## config.mk

```make
export PLATFORM = asap7
export DESIGN_NAME = cpu8_prog_sequencer
export DESIGN_NICKNAME = d
export VERILOG_FILES = /design/src/rtl/cpu8_pkg.sv /design/src/rtl/cpu8_prog_ram.sv /design/src/rtl/cpu8_prog_sequencer.sv
export SDC_FILE = /design/constraint.sdc
export NUM_CORES = 1
export LEC_CHECK = 0
export ABC_CLOCK_PERIOD_IN_PS = 475
export BUFFER_PORTS_ARGS = -buffer_cell BUFx2_ASAP7_75t_R
export CAP_MARGIN = 10
export CORE_ASPECT_RATIO = 0.7
export CORE_UTILIZATION = 45
export CORNER = TC
export CTS_CLUSTER_SIZE = 25
export DETAILED_ROUTE_END_ITERATION = 10
export HOLD_SLACK_MARGIN = 15.0
export PLACE_DENSITY = 0.66
export SETUP_SLACK_MARGIN = 15.0
export SYNTH_ARGS = -nofsm -noshare
export SYNTH_HDL_FRONTEND = slang
export SYNTH_SLANG_ARGS = --single-unit
```

## constraint.sdc

```tcl
# times in ps, capacitances in fF
create_clock -name clk -period 475 [get_ports clk]
set_clock_uncertainty 20 [all_clocks]
set_input_delay 47.5 -clock clk [delete_from_list [all_inputs] [get_ports clk]]
set_output_delay 47.5 -clock clk [all_outputs]
set_load 1 [all_outputs]
```

## src/rtl/cpu8_pkg.sv

```systemverilog
// Shared definitions for the 8-bit accumulator CPU and its program sequencer:
// opcode values, sequencer state encoding and instruction word field helpers.
package cpu8_pkg;

  localparam logic [3:0] OP_NOP  = 4'h0;
  localparam logic [3:0] OP_ADD  = 4'h1;
  localparam logic [3:0] OP_SUB  = 4'h2;
  localparam logic [3:0] OP_AND  = 4'h3;
  localparam logic [3:0] OP_OR   = 4'h4;
  localparam logic [3:0] OP_NOT  = 4'h5;
  localparam logic [3:0] OP_HALT = 4'hF;

  // Instruction word layout: {operand, opcode}
  localparam int OPC_LSB = 0;
  localparam int OPC_MSB = 3;
  localparam int OPD_LSB = 4;
  localparam int OPD_MSB = 7;

  typedef enum logic [2:0] {
    ST_IDLE  = 3'd0,
    ST_LOAD  = 3'd1,
    ST_RUN   = 3'd2,
    ST_DRAIN = 3'd3,
    ST_DONE  = 3'd4
  } seq_state_t;

  function automatic logic [3:0] opc_of(input logic [7:0] w);
    return w[OPC_MSB:OPC_LSB];
  endfunction

  function automatic logic [3:0] opd_of(input logic [7:0] w);
    return w[OPD_MSB:OPD_LSB];
  endfunction

endpackage

```

## src/rtl/cpu8_prog_ram.sv

```systemverilog
// Program store: DEPTH x 8 RAM, synchronous write, asynchronous read.
// Contents are deliberately not reset.
module cpu8_prog_ram #(
  parameter int DEPTH  = 16,
  parameter int ADDR_W = 4
) (
  input  logic              clk,
  input  logic              we,
  input  logic [ADDR_W-1:0] waddr,
  input  logic [7:0]        wdata,
  input  logic [ADDR_W-1:0] raddr,
  output logic [7:0]        rdata
);

  logic [7:0] mem [DEPTH];

  // Write port: one word per clock when enabled
  always_ff @(posedge clk) begin
    if (we) mem[waddr] <= wdata;
  end

  assign rdata = mem[raddr];

endmodule

```

## src/rtl/cpu8_prog_sequencer.sv

```systemverilog
// Program loader and instruction sequencer for the 8-bit accumulator CPU.
// The CPU takes an opcode one cycle and its operand the next, so playback
// holds each word's operand in opnd_q and emits it alongside the following
// opcode (or a NOP when there is no following opcode).
module cpu8_prog_sequencer
  import cpu8_pkg::*;
#(
  parameter int DEPTH  = 16,
  parameter int ADDR_W = 4
) (
  input  logic              clk,
  input  logic              rst_n,
  input  logic              ena,
  input  logic              abort,
  input  logic              load_start,
  input  logic [7:0]        load_data,
  input  logic              load_valid,
  input  logic              load_last,
  output logic              load_ready,
  input  logic              run_start,
  input  logic              loop,
  output logic [7:0]        instr_out,
  output logic              busy,
  output logic              done,
  output logic [ADDR_W-1:0] pc,
  output logic [ADDR_W:0]   prog_len
);

  localparam logic [ADDR_W:0] LEN_FULL = (ADDR_W+1)'(DEPTH);
  localparam logic [ADDR_W:0] LEN_ONE  = (ADDR_W+1)'(1);

  seq_state_t        state_q, state_d;
  logic [ADDR_W-1:0] pc_q, pc_d;
  logic [ADDR_W:0]   len_q, len_d;
  logic [3:0]        opnd_q, opnd_d;
  logic [7:0]        instr_q, instr_d;
  logic              ready_q, ready_d;
  logic              busy_q, busy_d;
  logic              done_q, done_d;
  logic              ram_we;
  logic [7:0]        rd_word;
  logic              last_word;

  // The write pointer coincides with the current load count
  cpu8_prog_ram #(.DEPTH(DEPTH), .ADDR_W(ADDR_W)) u_ram (
    .clk   (clk),
    .we    (ram_we),
    .waddr (len_q[ADDR_W-1:0]),
    .wdata (load_data),
    .raddr (pc_q),
    .rdata (rd_word)
  );

  assign last_word = ({1'b0, pc_q} == (len_q - LEN_ONE));

  // Next-state, playback and load control; every output is computed from
  // the next state so that all outputs leave the block registered
  always_comb begin
    state_d = state_q;
    pc_d    = pc_q;
    len_d   = len_q;
    opnd_d  = opnd_q;
    instr_d = 8'h00;
    ram_we  = 1'b0;

    if (abort) begin
      state_d = ST_IDLE;
    end else begin
      unique case (state_q)
        ST_IDLE, ST_DONE: begin
          if (load_start) begin
            state_d = ST_LOAD;
            len_d   = '0;
          end else if (run_start && (len_q != '0)) begin
            state_d = ST_RUN;
            pc_d    = '0;
            opnd_d  = '0;
          end
        end
        ST_LOAD: begin
          if (load_start) begin
            len_d = '0;
          end else if (load_valid && ready_q) begin
            ram_we = 1'b1;
            len_d  = len_q + LEN_ONE;
            if (load_last || (len_d == LEN_FULL)) state_d = ST_IDLE;
          end
        end
        ST_RUN: begin
          if (!ena) begin
            // Stall: deliver the pending operand under a NOP
            instr_d = {opnd_q, OP_NOP};
          end else if (opc_of(rd_word) == OP_HALT) begin
            instr_d = {opnd_q, OP_NOP};
            state_d = ST_DONE;
          end else begin
            instr_d = {opnd_q, opc_of(rd_word)};
            opnd_d  = opd_of(rd_word);
            if (last_word) begin
              if (loop) pc_d = '0;
              else      state_d = ST_DRAIN;
            end else begin
              pc_d = pc_q + ADDR_W'(1);
            end
          end
        end
        ST_DRAIN: begin
          instr_d = {opnd_q, OP_NOP};
          if (ena) state_d = ST_DONE;
        end
        default: state_d = ST_IDLE;
      endcase
    end

    ready_d = (state_d == ST_LOAD) && (len_d < LEN_FULL);
    busy_d  = (state_d == ST_LOAD) || (state_d == ST_RUN) || (state_d == ST_DRAIN);
    done_d  = (state_d == ST_DONE);
  end

  // State and output registers, cleared asynchronously
  always_ff @(posedge clk or negedge rst_n) begin
    if (!rst_n) begin
      state_q <= ST_IDLE;
      pc_q    <= '0;
      len_q   <= '0;
      opnd_q  <= '0;
      instr_q <= 8'h00;
      ready_q <= 1'b0;
      busy_q  <= 1'b0;
      done_q  <= 1'b0;
    end else begin
      state_q <= state_d;
      pc_q    <= pc_d;
      len_q   <= len_d;
      opnd_q  <= opnd_d;
      instr_q <= instr_d;
      ready_q <= ready_d;
      busy_q  <= busy_d;
      done_q  <= done_d;
    end
  end

  assign load_ready = ready_q;
  assign instr_out  = instr_q;
  assign busy       = busy_q;
  assign done       = done_q;
  assign pc         = pc_q;
  assign prog_len   = len_q;

endmodule

```

## asap7_excerpts/config.mk

```make
# Some lines of asap7/config.mk
# A value set with ?= is a default, which the design's own settings replace.
export DONT_USE_CELLS          = *x1p*_ASAP7* *xp*_ASAP7*
export DONT_USE_CELLS          += SDF* ICG*
export MIN_ROUTING_LAYER       ?= M2
export MIN_CLK_ROUTING_LAYER   ?= M4
export MAX_ROUTING_LAYER       ?= M7
```

## asap7_excerpts/tech.lef

```lef
# Some lines of asap7/lef/asap7_tech_1x_201209.lef
LAYER M2
  TYPE ROUTING ;
  DIRECTION HORIZONTAL ;
  WIDTH 0.018 ;
  PITCH 0.045 0.036 ;
END M2
LAYER M3
  TYPE ROUTING ;
  DIRECTION VERTICAL ;
  PITCH 0.036 ;
  WIDTH 0.018 ;
END M3
LAYER M4
  TYPE ROUTING ;
  DIRECTION HORIZONTAL ;
  PITCH 0.048 ;
  WIDTH 0.024 ;
END M4
LAYER M5
  TYPE ROUTING ;
  DIRECTION VERTICAL ;
  PITCH 0.048 ;
  WIDTH 0.024 ;
END M5
LAYER M6
  TYPE ROUTING ;
  DIRECTION HORIZONTAL ;
  PITCH 0.064 ;
  WIDTH 0.032 ;
END M6
LAYER M7
  TYPE ROUTING ;
  DIRECTION VERTICAL ;
  PITCH 0.064 ;
  WIDTH 0.032 ;
  TYPE ROUTING ;
  DIRECTION VERTICAL ;
END M7
# Some lines of asap7/lef/asap7sc7p5t_28_R_1x_220121a.lef
SITE asap7sc7p5t
  CLASS CORE ;
  SIZE 0.054 BY 0.270 ;
END asap7sc7p5t
```

## asap7_excerpts/setRC.tcl

```tcl
# Some lines of asap7/setRC.tcl
# kohm/um and fF/um, for estimates until the routed wires are extracted.
set_layer_rc -layer M2 -resistance 4.62311E-02 -capacitance 1.84542E-01
set_layer_rc -layer M3 -resistance 3.63251E-02 -capacitance 1.53955E-01
set_layer_rc -layer M4 -resistance 2.03083E-02 -capacitance 1.89434E-01
set_layer_rc -layer M5 -resistance 1.93005E-02 -capacitance 1.71593E-01
set_layer_rc -layer M6 -resistance 1.18619E-02 -capacitance 1.76146E-01
set_layer_rc -layer M7 -resistance 1.25311E-02 -capacitance 1.47030E-01
set_wire_rc -signal -resistance 3.23151E-02 -capacitance 1.73323E-01
set_wire_rc -clock -resistance 5.13971E-02 -capacitance 1.44549E-01
```

## asap7_excerpts/cells.lib

```liberty
/* Excerpt of the cell library that the flow read, with its values unchanged. It holds, for a
   selection of cell families, the type with the most instances after synthesis of the first run.
   Some cells of the worst setup path after synthesis of the first run are included. Some of that
   path's arcs have their delay table, in full. Where several tables fit an arc's edges, the slowest
   sets its delay; tables that set no delay on this path are left out. Further tables are examples,
   with their first few index points only. Units and nominal conditions, the same in each file, are
   given once. Other cells, attributes and tables are omitted. */
/* asap7/lib/NLDM/asap7sc7p5t_INVBUF_RVT_TT_nldm_220122.lib.gz */
library (asap7sc7p5t_INVBUF_RVT_TT_nldm_211120) {
  delay_model : table_lookup;
  capacitive_load_unit (1,ff);
  leakage_power_unit : "1pW";
  time_unit : "1ps";
  voltage_unit : "1V";
  input_threshold_pct_fall : 50;
  input_threshold_pct_rise : 50;
  nom_temperature : 25;
  nom_voltage : 0.7;
  output_threshold_pct_fall : 50;
  output_threshold_pct_rise : 50;
  slew_lower_threshold_pct_fall : 10;
  slew_lower_threshold_pct_rise : 10;
  slew_upper_threshold_pct_fall : 90;
  slew_upper_threshold_pct_rise : 90;
  operating_conditions (PVT_0P7V_25C) {
    process : 1;
    temperature : 25;
    voltage : 0.7;
  }
  cell (INVx1_ASAP7_75t_R) {
    area : 0.04374;
    leakage_power () {
      value : 51.1588;
    }
    pin (Y) {
      direction : output;
      function : "!A";
    }
    pin (A) {
      direction : input;
      capacitance : 0.619928;
    }
  }
}
/* asap7/lib/NLDM/asap7sc7p5t_OA_RVT_TT_nldm_211120.lib.gz */
library (asap7sc7p5t_OA_RVT_TT_nldm_211120) {
  lu_table_template (delay_template_7x7_x1) {
    variable_1 : input_net_transition;
    variable_2 : total_output_net_capacitance;
  }
  cell (OA21x2_ASAP7_75t_R) {
    area : 0.10206;
    leakage_power () {
      value : 177.822;
    }
    pin (Y) {
      direction : output;
      function : "(A1 * B) + (A2 * B)";
      timing () {
        related_pin : "B";
        timing_sense : positive_unate;
        timing_type : combinational;
        when : "(A1 * !A2)";
        cell_rise (delay_template_7x7_x1) {
          index_1 ("5, 10, 20, 40, 80, 160, 320");
          index_2 ("1.44, 2.88, 5.76, 11.52, 23.04, 46.08, 92.16");
          values ( \
            "21.7928, 25.4705, 31.8497, 43.6419, 66.6094, 112.272, 203.448", \
            "22.9436, 26.6196, 33.0126, 44.8115, 67.7867, 113.45, 204.626", \
            "25.2324, 28.9025, 35.2839, 47.0827, 70.0692, 115.737, 206.917", \
            "29.2952, 33.0099, 39.4472, 51.2875, 74.2873, 119.955, 211.137", \
            "35.3927, 39.2085, 45.718, 57.6294, 80.7269, 126.425, 217.599", \
            "43.9124, 47.909, 54.5765, 66.5786, 89.7647, 135.739, 226.766", \
            "55.1543, 59.5648, 66.5564, 78.8002, 101.9, 147.681, 239.123" \
          );
        }
      }
    }
    pin (A1) {
      direction : input;
      capacitance : 0.554684;
    }
    pin (A2) {
      direction : input;
      capacitance : 0.584891;
    }
    pin (B) {
      direction : input;
      capacitance : 0.572654;
    }
  }
}
/* asap7/lib/NLDM/asap7sc7p5t_SEQ_RVT_TT_nldm_220123.lib */
library (asap7sc7p5t_SEQ_RVT_TT_nldm_220123) {
  power_lut_template (passive_power_template_7x1) {
    variable_1 : input_transition_time;
  }
  cell (DFFHQNx1_ASAP7_75t_R) {
    area : 0.2916;
    leakage_power () {
      value : 229.737;
    }
    pin (QN) {
      direction : output;
      function : "IQN";
    }
    pin (CLK) {
      direction : input;
      capacitance : 0.474736;
      internal_power () {
        when : "(!D * !QN)";
        fall_power (passive_power_template_7x1) {
          index_1 ("5, 10");
          values ( \
            "0.573837, 0.570405" \
          );
        }
      }
    }
    pin (D) {
      direction : input;
      capacitance : 0.558822;
    }
    ff (IQN,IQNN) {
      clocked_on : "CLK";
      next_state : "!D";
    }
  }
}
/* asap7/lib/NLDM/asap7sc7p5t_SIMPLE_RVT_TT_nldm_211120.lib.gz */
library (asap7sc7p5t_SIMPLE_RVT_TT_nldm_211120) {
  lu_table_template (delay_template_7x7_x1) {
    variable_1 : input_net_transition;
    variable_2 : total_output_net_capacitance;
  }
  power_lut_template (power_template_7x7_x1) {
    variable_1 : input_transition_time;
    variable_2 : total_output_net_capacitance;
  }
  cell (NAND2x1_ASAP7_75t_R) {
    area : 0.08748;
    leakage_power () {
      value : 91.2355;
    }
    pin (Y) {
      direction : output;
      function : "(!A) + (!B)";
      timing () {
        related_pin : "B";
        timing_sense : negative_unate;
        timing_type : combinational;
        cell_rise (delay_template_7x7_x1) {
          index_1 ("5, 10, 20, 40, 80, 160, 320");
          index_2 ("0.72, 1.44, 2.88, 5.76, 11.52, 23.04, 46.08");
          values ( \
            "8.419, 11.4826, 17.3441, 28.825, 51.5979, 97.0323, 187.847", \
            "10.162, 13.1686, 19.0423, 30.5922, 53.3917, 98.8044, 189.635", \
            "13.3084, 16.7799, 22.6515, 34.1504, 57.0868, 102.469, 193.251", \
            "17.7759, 22.5123, 29.8862, 41.8162, 64.6018, 110.272, 200.694", \
            "24.1527, 30.6965, 40.686, 55.8825, 79.3889, 124.63, 215.237", \
            "33.4962, 42.2914, 56.0224, 77.1194, 108.249, 155.287, 246.146", \
            "47.5216, 58.9688, 78.0247, 106.629, 149.89, 212.137, 307.112" \
          );
        }
      }
      internal_power () {
        related_pin : "B";
        rise_power (power_template_7x7_x1) {
          index_1 ("5, 10, 20");
          index_2 ("0.72, 1.44");
          values ( \
            "0.193895, 0.201608", \
            "0.186267, 0.19231", \
            "0.178721, 0.183319" \
          );
        }
      }
    }
    pin (A) {
      direction : input;
      capacitance : 0.990183;
    }
    pin (B) {
      direction : input;
      capacitance : 0.990331;
    }
  }
}
```

# --- Word-level counts from Yosys, hierarchy flattened ---
# Memories as Yosys holds them, arrays and structs flattened.
# Cells that the tools add are included.
classes:
  add_sub_neg: 3
  mul: 0
  div_mod_pow: 0
  order_cmp: 1
  n_eq_ne: 16
  n_shift: 0
  mux: 37
  bitwise_logic: 1
  n_reduce_logical: 12
ops:
  columns: ["operator", "n"]
  rows:
  - ["4-bit 2-to-1 mux", 10]
  - ["3-bit 2-to-1 mux", 11]
  - ["5-bit 2-to-1 mux", 4]
  - ["4-bit case mux with 2 select lines", 2]
  - ["8-bit case mux with 2 select lines", 1]
  - ["3-bit by 2-bit equality test with 1-bit output, second input constant", 4]
  - ["3-bit case mux with 4 select lines", 1]
  - ["5-bit case mux with 2 select lines", 1]
  - ["8-bit 2-to-1 mux", 1]
  - ["2-bit inequality test, second input constant", 4]
  - ["7-bit AND reduction", 1]
  - ["3-bit by 1-bit equality test with 1-bit output, second input constant", 2]
  - ["3-bit equality test, second input constant", 2]
  - ["1-bit 2-to-1 mux", 6]
  - ["6-bit AND reduction", 1]
  - ["5-bit by 1-bit adder with 5-bit output, second input constant", 1]
  - ["4-bit by 5-bit equality test with 1-bit output", 1]
  - ["5-bit equality test, second input constant", 1]
  - ["5-bit < comparator, second input constant", 1]
  - ["5-bit nonzero test", 1]
  - ["5-bit by 1-bit subtractor with 5-bit output, second input constant", 1]
  - ["4-bit by 1-bit adder with 4-bit output, second input constant", 1]
  - ["4-bit equality test, second input constant", 1]
  - ["1-bit logical AND", 3]
  - ["6 further kinds", 8]
word_totals:
  register_bits: 27
  latchBits: 0
  mem_bits_rw: 128
  rom_bits: 0
  in_bits: 17
  output_inout_bits: 20
  word_cells: 79
  memories: 1
memory_table:
  columns: ["memory", "depth", "width", "read_ports", "rd_clocked_by_memory_dff", "wr", "line", "source"]
  rows:
  - ["u_ram.mem", 16, 8, 1, 0, 1, "cpu8_prog_ram.sv:15", "logic [7:0] mem [DEPTH];"]

# --- Depth between registers and ports, before layout ---
# Gate-level depths: netlist of the first run.
depth:
  word_depth: 11
  ltp_mapped: 11
  ltp_nobuf: 7

# --- Modules after synthesis ---
# Synthesis of the first run repeated with hierarchy kept, for this count alone.
hier_totals:
  hier_cells: 868
  area_unflattened_um2: 114.088
modules_own_cells:
  columns: ["module", "n_inst", "cells_per_inst", "area_per_inst_um2", "seq_area_each_um2"]
  rows:
  - ["cpu8_prog_ram", 1, 694, 90.454, 37.325]
  - ["cpu8_prog_sequencer", 1, 174, 23.634, 9.856]

# --- Worst setup path after synthesis of the first run ---
# Ideal clock, no wire load.
synth_path:
  path_kind: "reg2reg"
  startpoint: "reg state_q[1]"
  endpoint: "mem u_ram.mem[14][7]"
  setup_ps: 18.0
  arrival_ps: 336.7
  required_ps: 437.0
  slack_ps: 100.4
  path_stages_with_launch: 12
  n_path_buf: 4
  synth_period_minus_slack_ps: 374.6
  path_cell_list: "DFFASRHQNx1 BUFx6f INVx3 OR4x1 BUFx6f OR3x2 OR3x1 OR3x1 BUFx6f BUFx12f NAND2x1 OA21x2"
synth_via:
  elab_chain_len: 5
synth_rtl:
  columns: ["item", "line", "source"]
  rows:
  - ["start, declared", "cpu8_prog_sequencer.sv:32", "seq_state_t state_q, state_d;"]
  - ["start signal, assigned", "cpu8_prog_sequencer.sv:132", "state_q <= state_d;"]
  - ["3-bit by 1-bit equality test with 1-bit output", "cpu8_prog_sequencer.sv:69", "unique case (state_q)"]
  - ["1-bit 2-to-1 mux", "cpu8_prog_sequencer.sv:69", null]
  - ["1-bit 2-to-1 mux", "cpu8_prog_sequencer.sv:66", "if (abort) begin"]
  - ["1-bit 2-to-1 mux", "cpu8_prog_ram.sv:19", "if (we) mem[waddr] <= wdata;"]
  - ["1-bit 2-to-1 mux (implied by the code)", "cpu8_prog_ram.sv:19", null]
  - ["end, declared", "cpu8_prog_ram.sv:15", null]
# No other way between the ends.

# --- The excerpt's cells in the synthesized netlist of the first run ---
synth_cells_by_type:
  columns: ["cell", "n", "total_area_um2"]
  rows:
  - ["NAND2x1", 155, 13.559]
  - ["DFFHQNx1", 128, 37.325]
  - ["OA21x2", 123, 12.553]
  - ["INVx1", 72, 3.149]
  - ["other types (34)", 389, 46.087]
  - ["total", 867, 112.674]

# --- Worst setup path after synthesis of the first run, arc by arc ---
# Ideal clock, no wire load.
synth_path_start:
  path_kind: "reg2reg"
  launch_clock_arrival_ps: 0.0
synth_arcs:
  columns: ["cell", "pins", "edge_in_out", "input_transition_ps", "fanout", "output_load_fF", "arc_delay_ps", "out_arrival_ps"]
  rows:
  - ["DFFASRHQNx1", "CLK->QN", "rise->rise", 0.0, 1, 1.20, 53.0, 53.0]
  - ["BUFx6f", "A->Y", "rise->rise", 23.9, 10, 6.96, 24.0, 77.0]
  - ["INVx3", "A->Y", "rise->fall", 14.8, 3, 2.08, 8.4, 85.4]
  - ["OR4x1", "C->Y", "fall->fall", 8.6, 1, 1.20, 39.5, 124.9]
  - ["BUFx6f", "A->Y", "fall->fall", 18.0, 8, 5.88, 22.8, 147.7]
  - ["OR3x2", "C->Y", "fall->fall", 11.5, 6, 3.64, 42.4, 190.1]
  - ["OR3x1", "C->Y", "fall->fall", 22.1, 4, 2.09, 37.8, 227.9]
  - ["OR3x1", "C->Y", "fall->fall", 21.4, 1, 1.20, 33.8, 261.7]
  - ["BUFx6f", "A->Y", "fall->fall", 15.4, 7, 8.28, 23.5, 285.2]
  - ["BUFx12f", "A->Y", "fall->fall", 14.1, 10, 6.66, 19.9, 305.2]
  - ["NAND2x1", "B->Y", "fall->rise", 9.2, 1, 0.57, 9.3, 314.4]
  - ["OA21x2", "B->Y", "rise->rise", 16.8, 1, 0.56, 22.2, 336.7]
synth_capture:
  arrival_ps: 336.7
  required_ps: 437.0
  slack_ps: 100.4

==> results of run 1 <==
-- layout by cell type (no fill, tap or decap), types with 20 or more instances in the layout --
cell | netlist | layout
AND2x2 | 34 | 34
AO21x1 | 70 | 70
BUFx10 | 0 | 20
BUFx2 | 43 | 83
DFFASRHQNx1 | 26 | 26
DFFHQNx1 | 128 | 128
INVx1 | 72 | 72
NAND2x1 | 155 | 155
OA211x2 | 37 | 37
OA21x2 | 123 | 123
OR3x1 | 20 | 20
TIEHIx1 | 1 | 26
-- Yosys cell counts, types with 3 or more instances --
library cell  number  share of area, %
AND2x2            34               2.6
AND3x1            19               1.5
AND4x1            16               1.4
AO21x1            70               5.4
AO221x1            5              0.65
AO32x1            12               1.2
AOI21x1            3              0.31
AOI22x1           12               1.6
BUFx2             43               2.8
BUFx3             11              0.85
BUFx4f             6              0.62
BUFx6f            10               1.3
DFFASRHQNx1       26               8.7
DFFHQNx1         128                33
INVx1             72               2.8
NAND2x1          155                12
NOR2x1            18               1.4
OA211x2           37               3.8
OA21x2           123                11
OAI21x1            5              0.52
OR2x2              9              0.70
OR3x1             20               1.6
OR4x1             10              0.91
XNOR2x2            4              0.57
-- kinds of logic (layout without fill, tap and decap cells) --
logic type	Yosys count	count (layout)	share of synthesized area, %
simple gates	286	286	22.7
compound gates	273	273	25.6
buf+inv	147	203	8.98
other cells	1	26	0.0388
xor+xnor	6	6	0.854
flops	154	154	41.9
-- power by group through the flow --
stage	clock network, W	logic, W	registers [W]
final	0.000365	0.000213	0.000396
after global routing	0.000378	0.000224	0.000397
after CTS	0.000366	0.000212	0.000397
after detailed placement	0	0.000205	0.000408
after global placement	0	0.000204	0.000408
after floorplan	0	0.000189	0.000403
-- routing by layer --
metal	vias up	GRT usage, %	routed length (um)
M1	3047	-	-
M2	4301	25.9	1100
M3	526	15.6	990
M4	50	3.00	298
M5	0	1.72	37
M6	0	0	0
M7	-	0	0
-- layout make-up --
type,count,area (um2)
well taps,96,2.80
repair buffers,96,7.39
clock buffers,24,4.68
clock inverters,8,0.671
flip-flops and latches,154,47.2
multi-input cells,565,55.3
tie cells,26,1.14
fillers,1259,122
inverters,75,3.34
-- registers in the layout, indices dropped and copies added, names as in the netlist, 2 cells and up --
register,count
opnd_q,4
state_q,2
prog_len,5
pc,4
instr_out,8
u_ram.mem,128
-- worst paths after layout --
kind,startpoint,endpoint,depth (start not counted)
setup / recovery,done$_DFF_PN0_,u_ram.mem[13][2]$_DFFE_PP_,8
setup reg to reg,done$_DFF_PN0_,u_ram.mem[13][2]$_DFFE_PP_,8
max in group asynchronous,rst_n,prog_len[1]$_DFFE_PN0P_,5
hold reg to reg,opnd_q[0]$_DFFE_PN0P_,instr_out[4]$_DFF_PN0_,1
min in group clk,run_start,done$_DFF_PN0_,6
hold / removal,rst_n,instr_out[6]$_DFF_PN0_,5
-- worst reg2reg max path, stage by stage, from the launching register on --
cell and delay [ps]:
DFFASRHQNx1 71, INVx2 20, OR4x1 48, BUFx3 31, OR3x1 41, OR3x1 45, OR3x1 86, NAND2x1 35
OA21x2 26
-- through the flow --
stage / hold slack [ps] / std cells / instance area [um2] / util (%)
6_report: 18.5 / 1044 / 123 / 50.2
5_1_grt: 17.1 / 1044 / 123 / 50.2
4_1_cts: 15.3 / 1042 / 122 / 50.1
3_5_place_dp: 39.6 / 967 / 114 / 46.6
3_3_place_gp: 38.8 / 967 / 114 / 46.6
2_1_floorplan: 6.34 / 892 / 114 / -
==> summary.txt, run 1 <==
Pwr
  – Logic pwr share: between 20% and 30%
  – Leak Pwr: approximately 120 nW
  – Tot Pwr: 0.000974 W
  – Switch share: 29.4%
  – Internal power: 0.000687 W
  – Peak supply drop: around 2900 uV
  – Clock Power Share: between 30% and 40%
  – Psw: about 0.00029 W
  – Power density cells: 7950 nW/um2
  – Reg power frac: between 40% and 50%

Timing
  – Setup total negative slack: 0 ps
  – Final Hold Fails: 0
  – Worst-margin pin slew: 171 ps
  – Final slew viol count: 0
  – Fin worst setup slack: about 38 ps
  – Final Cycle Share: around 92%
  – Fin crit period: between 400 and 500 ps
  – F_max: approximately 2300 MHz
  – RSZ-0062 raised after global routing: false
  – Relative slew margins: between 40% and 50%
  – Setup-failing EPs final: 0

GRT
  – Global-route wire length before repair: ~3.7 mm
  – Pin count of the biggest net entering global routing: 107
  – Final global-route overflow total: 0
  – Vias in the first global route: ~6,800
  – All-Layer GR Usage: under 10%

Worst setup path
  – Max stage delay on crit path: 85 ps
  – Reg2Reg Setup Slack: between 30 and 40 ps
  – Family with the most delay on the worst path: simple AND/OR/NAND/NOR gates
  – Worst-path cell chain: INVx2, OR4x1, BUFx3, OR3x1, OR3x1, OR3x1, NAND2x1, OA21x2
  – Setup crit start kind: flip-flop
  – Worst path most repeated cell: OR3x1
  – CP max stage cell: OR3x1
  – CP Class: reg2reg
  – Critical path buffers and inverters: 2
  – CP Data Arrival Time: 488 ps
  – CP Data Required Time: roughly 530 ps
  – Setup crit end kind: flip-flop
  – Crit Path Max Fanout: 16

CTS
  – CTS tree: built
  – Num Clock Sinks: 154
  – Maximum clock path buffer count: 2
  – Num CTS Buffers: 17
  – # Post-CTS Setup Buffers: 0
  – Clock-pin slew on the worst setup and hold paths: between 15 and 20 ps
  – CTS H-Tree Depth: 4
  – Resize count post-CTS: 0
  – Clock Latency Late Sink: between 80 and 90 ps
  – CTS Root Cell: BUFx4
  – Post-CTS Hold Buffers: 43

Synthesis
  – Synth async-reset ratio: between 10% and 20%
  – Average size of a mapped cell: approximately 0.13 um2
  – Post-synthesis sequential area ratio: a little over two fifths
  – Synth warn: 1
  – Distinct cells, synth: 38
  – Ys flop type: DFFHQNx1
  – Post-synthesis register bit count: ~150
  – Mapped Area: around 110 um2
  – Syn Inst Count: approximately 870

Floorplan
  – Std-Cell Rows: 48
  – Die width: between 20 and 25 um
  – Height of the chip: ~15 um
  – IO Pins: 37
  – Initial Utilization: between 40% and 50%
  – Core footprint: ~240 um2
  – Die area: roughly 320 um2

Run
  – Max Cap Viol: 0

Routing
  – WL/cell: between 2 and 2.5 um
  – Drt via density: 7.59
  – Final WL: roughly 2.4 mm
  – Post-route ant nets: 0
  – Initial DRT Pass Iterations: 4
  – 1st-iter DRT viols: 210
  – # DRC: 0
  – Vias: around 8,000

Placed design
  – Setup WS pre-CTS: around 46 ps
  – GP Congestion: around 0.6
  – Post-DP HPWL: roughly 1.6 mm
  – Buffers added on ports: 36

Cells and area
  – Fraction of layout cells with a size suffix above 1: a little over a third
  – ANT cells: 0
  – P&R area growth vs syn: 8.75%
  – Fin nets: approximately 950

Outcome
  – Status: complete, no violations

Min path
  – Worst min path class: in2async
Note: power is estimated with default switching activity, not from simulation.
==> run 2, diff against run 1 <==
--- a/config.mk
+++ b/config.mk
@@ -9,6 +9,7 @@
 export BUFFER_PORTS_ARGS = -buffer_cell BUFx2_ASAP7_75t_R
 export CAP_MARGIN = 10
 export CORE_ASPECT_RATIO = 0.7
+export CORE_MARGIN = 1
 export CORE_UTILIZATION = 45
 export CORNER = TC
 export CTS_CLUSTER_SIZE = 25
==> constraint.sdc (replaced) <==
# times in ps, capacitances in fF
create_clock -name clk -period 475 [get_ports clk]
set_clock_uncertainty 20 [all_clocks]
set_input_delay 71.25 -clock clk [delete_from_list [all_inputs] [get_ports clk]]
set_output_delay 71.25 -clock clk [all_outputs]
set_load 1 [all_outputs]
==> run 2 against run 1 <==
First-iteration DRC count decreased by 6.2%. Sequential share of layout area grew 0.47 points. Core utilization shrank 0.60 points. Clock power grew 8.5%. Critical path depth grew 1. Die area stayed put. Highest routed layer unchanged. Largest power group unchanged.
==> summary.txt, run 2 (synthesized netlist as in run 1, its figures left out) <==
Worst setup path
  – Family with the most delay on the worst path: compound AO/OA/AOI/OAI gates
  – Critical path buffers and inverters: 2 (unchanged)
  – Setup crit start kind: flip-flop
  – CP max stage cell: DFFASRHQNx1
  – Max stage delay on crit path: 65 ps (-20 ps)
  – CP Class: reg2reg
  – CP Data Arrival Time: 479 ps (-9 ps)
  – Worst-path cell chain: BUFx10, AND2x2, AO21x1, AOI22x1, AND3x1, OA222x2, NAND2x2, AOI221x1, BUFx2
  – Crit Path Max Fanout: 106 (+90)
  – CP Data Required Time: 522 ps (-4 ps)
  – Setup crit end kind: flip-flop

Routing
  – 1st-iter DRT viols: 197 (-6.2%)
  – Final WL: 2.34 mm (-3.2%)
  – Vias: 7,732 (-2.4%)
  – Drt via density: 7.62 (+0.36%)
  – Post-route ant nets: 0 (unchanged)
  – # DRC: 0 (unchanged)
  – WL/cell: 2.31 um (-0.46%)
  – Initial DRT Pass Iterations: 6 (+2)

CTS
  – Clock-pin slew on the worst setup and hold paths: 16 ps (about the same)
  – CTS H-Tree Depth: 4 (unchanged)
  – CTS tree: built
  – Num Clock Sinks: 154 (unchanged)
  – # Post-CTS Setup Buffers: 0 (unchanged)
  – Maximum clock path buffer count: 2 (unchanged)
  – Num CTS Buffers: 17 (unchanged)
  – CTS Root Cell: BUFx4
  – Clock Latency Late Sink: 86 ps (about the same)

Floorplan
  – Core footprint: 244 um2 (unchanged)
  – Die area: 319 um2 (unchanged)
  – Initial Utilization: 46.1% (unchanged)
  – Std-Cell Rows: 48 (unchanged)
  – Die width: 20.9 um (unchanged)
  – Height of the chip: 15.2 um (unchanged)
  – IO Pins: 37 (unchanged)

Cells and area
  – Filler cells: 1,245 (-1.1%)
  – Register with the most flip-flops: u_ram.mem
  – Fraction of layout cells with a size suffix above 1: 34.5% (-1.9 points)
  – Max FFs per register: 128 (unchanged)
  – ANT cells: 0 (unchanged)
  – Commonest cells after routing, fill and taps aside: NAND2x1 (154), DFFHQNx1 (128), OA21x2 (123), INVx1 (72), AO21x1 (70)
  – P&R area growth vs syn: 7.44%
  – Fin nets: 923 (-3.0%)
  – Commonest non-fill, non-tap cell in the layout: NAND2x1

Min path
  – Worst min path class: in2reg

Placed design
  – GP Congestion: 0.583 (-3.1%)
  – Buffers added on ports: 36 (unchanged)
  – Post-DP HPWL: 1.55 mm (about the same)

Pwr
  – Leak Pwr: 121 nW (-1.0%)
  – Power density cells: 8280 nW/um2 (+4.2%)
  – Peak supply drop: 2190 uV (-25%)

GRT
  – Global-route wire length before repair: 3.61 mm (-2.5%)
  – Vias in the first global route: 6,614 (-2.8%)
  – All-Layer GR Usage: 9.13% (-0.25 points)
  – Final global-route overflow total: 0 (unchanged)
  – Pin count of the biggest net entering global routing: 107 (unchanged)

Timing
  – Final Cycle Share: 91.0% (-1.0 points)
  – Setup total negative slack: 0 ps (unchanged)
  – Relative slew margins: 49.8% (+3.1 points)
  – Final slew viol count: 0 (unchanged)
  – Worst-margin pin slew: 161 ps (-9.93 ps)
  – Fin crit period: 432 ps (-4.94 ps)
  – F_max: 2310 MHz (+1.1%)
  – RSZ-0062 raised after global routing: false
  – Final Hold Fails: 0 (unchanged)
  – Setup-failing EPs final: 0 (unchanged)
  – Hold Worst Slack: 19.9 ps (+1.43 ps)

Outcome
  – Status: complete, no violations

Run
  – Max Cap Viol: 0 (unchanged)
-- run 2: where the power goes --
part,switching (W),internal [W],leakage (nW)
logic,0.000117,0.0000922,81.4
registers,0.0000146,0.000382,31.1
clock network,0.000152,0.000244,8.73
total,0.000284,0.000718,121
-- run 2: timing repair --
action	in CTS	in global routing
endpoints found under the setup margin	0	2
hold buffers	16	1
gates resized for setup	0	1
endpoints found under the hold margin	74	1
-- run 2: cell type report --
type	instances	area (um2)	area share, %
tie	26	1.14	0.939
clock inverter	6	0.496	0.409
clock buffer	26	5.45	4.50
sequential	154	47.2	39.0
timing repair buffer	67	5.26	4.35
inverter	75	3.34	2.76
tap	96	2.80	2.31
multi-input combinational	565	55.4	45.8
-- run 2: metal layers --
layer	wire, um	global-route usage, %	part of all wire (%)
M3	958	15.2	41
M6	0	0	0
M5	39	1.95	1.7
M2	1080	25.1	46
M4	267	2.69	11
M7	0	0	0
-- run 2: stage by stage --
step                      setup WS [ps]  utilization, %  cell area (um2)  power, W  instances
after global placement             46.9            46.6              114  0.000613        966
after CTS                          46.8            49.5              121   0.00100       1014
after detailed placement           42.7            46.6              114  0.000613        966
after floorplan                     100               -              114  0.000592        892
after global routing               26.6            49.6              121   0.00103       1015
final                              42.8            49.6              121   0.00100       1015
-- run 2: worst reg2reg max path, stage delays in order (launching register included) --
cell,delay (ps)
DFFASRHQNx1,65
BUFx10,50
AND2x2,75
AO21x1,25
AOI22x1,15
AND3x1,35
OA222x2,55
NAND2x2,30
AOI221x1,23
BUFx2,22
-- run 2: final timing paths --
kind | start | to | slack, ps | depth (start not counted)
max in group asynchronous | rst_n | prog_len[4]$_DFF_PN0_ | 364 | 4
min in group asynchronous | rst_n | instr_out[4]$_DFF_PN0_ | 30 | 4
worst min register to register | opnd_q[3]$_DFFE_PN0P_ | instr_out[7]$_DFF_PN0_ | 35 | 1
worst max register to register | pc[0]$_DFFE_PN0P_ | done$_DFF_PN0_ | 43 | 9
worst max-delay path | pc[0]$_DFFE_PN0P_ | done$_DFF_PN0_ | 43 | 9
worst min-delay path | load_last | load_ready$_DFF_PN0_ | 20 | 4
==> run 3, diff against run 2 <==
--- a/config.mk
+++ b/config.mk
@@ -15,6 +15,7 @@
 export CTS_CLUSTER_SIZE = 25
 export DETAILED_ROUTE_END_ITERATION = 10
 export HOLD_SLACK_MARGIN = 15.0
+export MAX_ROUTING_LAYER = M5
 export PLACE_DENSITY = 0.66
 export SETUP_SLACK_MARGIN = 15.0
 export SYNTH_ARGS = -nofsm -noshare
==> run 3 against run 2 <==
Core utilization grew 0.060 points. Cell count is the same. Critical path depth is the same. Largest cell class unchanged. Via count grew 0.98%. Critical path type unchanged. Worst setup slack lost 21 ps.
==> summary.txt, run 3 (synthesized netlist as in run 1, its figures left out) <==
Outcome
  – Status: complete, no violations

Worst setup path
  – Critical path buffers and inverters: 2 (unchanged)
  – Crit Path Max Fanout: 106 (unchanged)
  – Setup crit end kind: flip-flop
  – CP Data Arrival Time: 500 ps (+21 ps)
  – CP max stage cell: DFFASRHQNx1
  – CP Data Required Time: 521 ps (about the same)
  – CP Class: reg2reg
  – Setup crit start kind: flip-flop
  – Max stage delay on crit path: 65 ps (about the same)
  – Worst-path cell chain: BUFx10, AND2x2, AO21x1, AOI22x1, AND3x1, OA222x2, NAND2x2, AOI221x1, BUFx2
  – Family with the most delay on the worst path: compound AO/OA/AOI/OAI gates

Pwr
  – Tot Pwr: 0.000987 W (-1.5%)
  – Power density cells: 8140 nW/um2 (-1.7%)
  – Internal power: 0.000687 W (-4.4%)
  – Logic pwr share: 21.2% (+0.3 points)
  – Reg power frac: 40.1% (+0.5 points)
  – Switch share: 30.4% (+2.1 points)
  – Leak Pwr: 121 nW (-0.27%)
  – Peak supply drop: 3500 uV (+60%)
  – Psw: 0.000300 W (+5.7%)
  – Clock Power Share: 38.7% (-0.8 points)

Routing
  – WL/cell: 2.32 um (+0.60%)
  – M2 wire length: 1.11 mm (+3.3%)
  – M4 Wirelength: 233 um (-13%)
  – Length of routed M3 wiring: 975 um (+1.8%)
  – Drt via density: 7.69 (+0.98%)
  – 1st-iter DRT viols: 166 (-16%)
  – Initial DRT Pass Iterations: 4 (-2)
  – Vias: 7,808 (+0.98%)
  – Post-route ant nets: 0 (unchanged)
  – Final WL: 2.36 mm (+0.60%)
  – # DRC: 0 (unchanged)

Timing
  – Worst-margin pin slew: 219 ps (+58.6 ps)
  – RSZ-0062 raised after global routing: false
  – F_max: 2210 MHz (-4.7%)
  – Relative slew margins: 31.5% (-18 points)
  – Final Hold Fails: 0 (unchanged)
  – Fin worst setup slack: 21.6 ps (-21.2 ps)
  – Setup total negative slack: 0 ps (unchanged)
  – Fin crit period: 453 ps (+21.2 ps)
  – Final slew viol count: 0 (unchanged)
  – Final Cycle Share: 95.5% (+4.5 points)
  – Setup-failing EPs final: 0 (unchanged)

Run
  – Max Cap Viol: 0 (unchanged)

Floorplan
  – IO Pins: 37 (unchanged)
  – Initial Utilization: 46.1% (unchanged)
  – Std-Cell Rows: 48 (unchanged)
  – Core footprint: 244 um2 (unchanged)
  – Die area: 319 um2 (unchanged)
  – Height of the chip: 15.2 um (unchanged)
  – Die width: 20.9 um (unchanged)

Min path
  – Worst min path class: in2reg

CTS
  – Num CTS Buffers: 17 (unchanged)
  – CTS H-Tree Depth: 4 (unchanged)
  – Clock-pin slew on the worst setup and hold paths: 17 ps (+2 ps)
  – Num Clock Sinks: 154 (unchanged)
  – CTS tree: built
  – Maximum clock path buffer count: 2 (unchanged)
  – CTS Root Cell: BUFx4
  – Clock Latency Late Sink: 86 ps (about the same)

Cells and area
  – Commonest non-fill, non-tap cell in the layout: NAND2x1
  – ANT cells: 0 (unchanged)
  – Fin nets: 923 (unchanged)
  – P&R area growth vs syn: 7.57%
  – Max FFs per register: 128 (unchanged)
  – Filler cells: 1,233 (-0.96%)
  – Register with the most flip-flops: u_ram.mem
  – Post-route cell area: 121 um2 (+0.12%)
  – Core Util, Final: 49.6% (+0.060 points)
  – Commonest cells after routing, fill and taps aside: NAND2x1 (154), DFFHQNx1 (128), OA21x2 (123), INVx1 (72), AO21x1 (70)
  – Fraction of layout cells with a size suffix above 1: 34.5% (unchanged)

GRT
  – Pin count of the biggest net entering global routing: 107 (unchanged)
  – Vias in the first global route: 6,560 (-0.82%)
  – All-Layer GR Usage: 11.9% (+2.8 points)
  – Final global-route overflow total: 0 (unchanged)
  – Global-route wire length before repair: 3.62 mm (+0.31%)

Placed design
  – Post-DP Area: 114 um2 (about the same)
  – Setup WS pre-CTS: 58.3 ps (+15.6 ps)
  – GP Congestion: 0.659 (+13%)
  – Post-DP HPWL: 1.57 mm (+1.1%)
  – Buffers added on ports: 36 (unchanged)
## run 3: final timing paths
kind,from,cells past startpoint,end,slack [ps]
setup / recovery,pc[0]$_DFFE_PN0P_,9,done$_DFF_PN0_,22
hold / removal,load_valid,4,prog_len[3]$_DFFE_PN0P_,19
setup reg to reg,pc[0]$_DFFE_PN0P_,9,done$_DFF_PN0_,22
hold reg to reg,opnd_q[3]$_DFFE_PN0P_,1,instr_out[7]$_DFF_PN0_,35
max in group asynchronous,rst_n,4,state_q[0]$_DFF_PN0_,367
min in group asynchronous,rst_n,4,instr_out[4]$_DFF_PN0_,31
## run 3: area by class of cell
type,count,area [um2],share of cell area [%]
inverters,75,3.34,2.75
flip-flops and latches,154,47.2,38.9
tie cells,26,1.14,0.938
well taps,96,2.80,2.31
clock inverters,12,1.63,1.35
clock buffers,20,4.45,3.67
multi-input cells,565,55.4,45.7
repair buffers,67,5.28,4.35
## run 3: routing by layer
layer  up-vias  GRT usage [%]  part of all wire, %
M7           -              -                    0
M6           0              -                    0
M5           0           1.56                  1.5
M4          45           2.92                  9.9
M3         435           15.3                   41
M2        4339           25.2                   47
M1        2989              -                    -
## run 3: per-stage QoR
stage / instances / hold WS [ps]
floorplan: 892 / 30.1
CTS: 1015 / 15.2
detailed placement: 967 / 39.9
finish: 1015 / 18.6
global placement: 967 / 38.7
global route: 1015 / 15.2
## run 3: power groups by stage
stage	combinational, W	clock (W)	sequential (W)
final	0.000209	0.000382	0.000396
after global routing	0.000220	0.000396	0.000396
after CTS	0.000207	0.000385	0.000396
after detailed placement	0.000204	0	0.000408
after global placement	0.000203	0	0.000408
after floorplan	0.000189	0	0.000403
## run 3: worst min-delay path, stage by stage
cell     delay [ps]
BUFx2            16
NAND2x1          14
NOR2x1           13
AO32x1           23
## run 3: what timing repair did
| item | in CTS | in global routing |
|---|---|---|
| endpoints found under the hold margin | 86 | 0 |
| endpoints found under the setup margin | 0 | 11 |
| hold buffers | 16 | 0 |
| setup buffers | 0 | 0 |
| resized for setup | 0 | 1 |
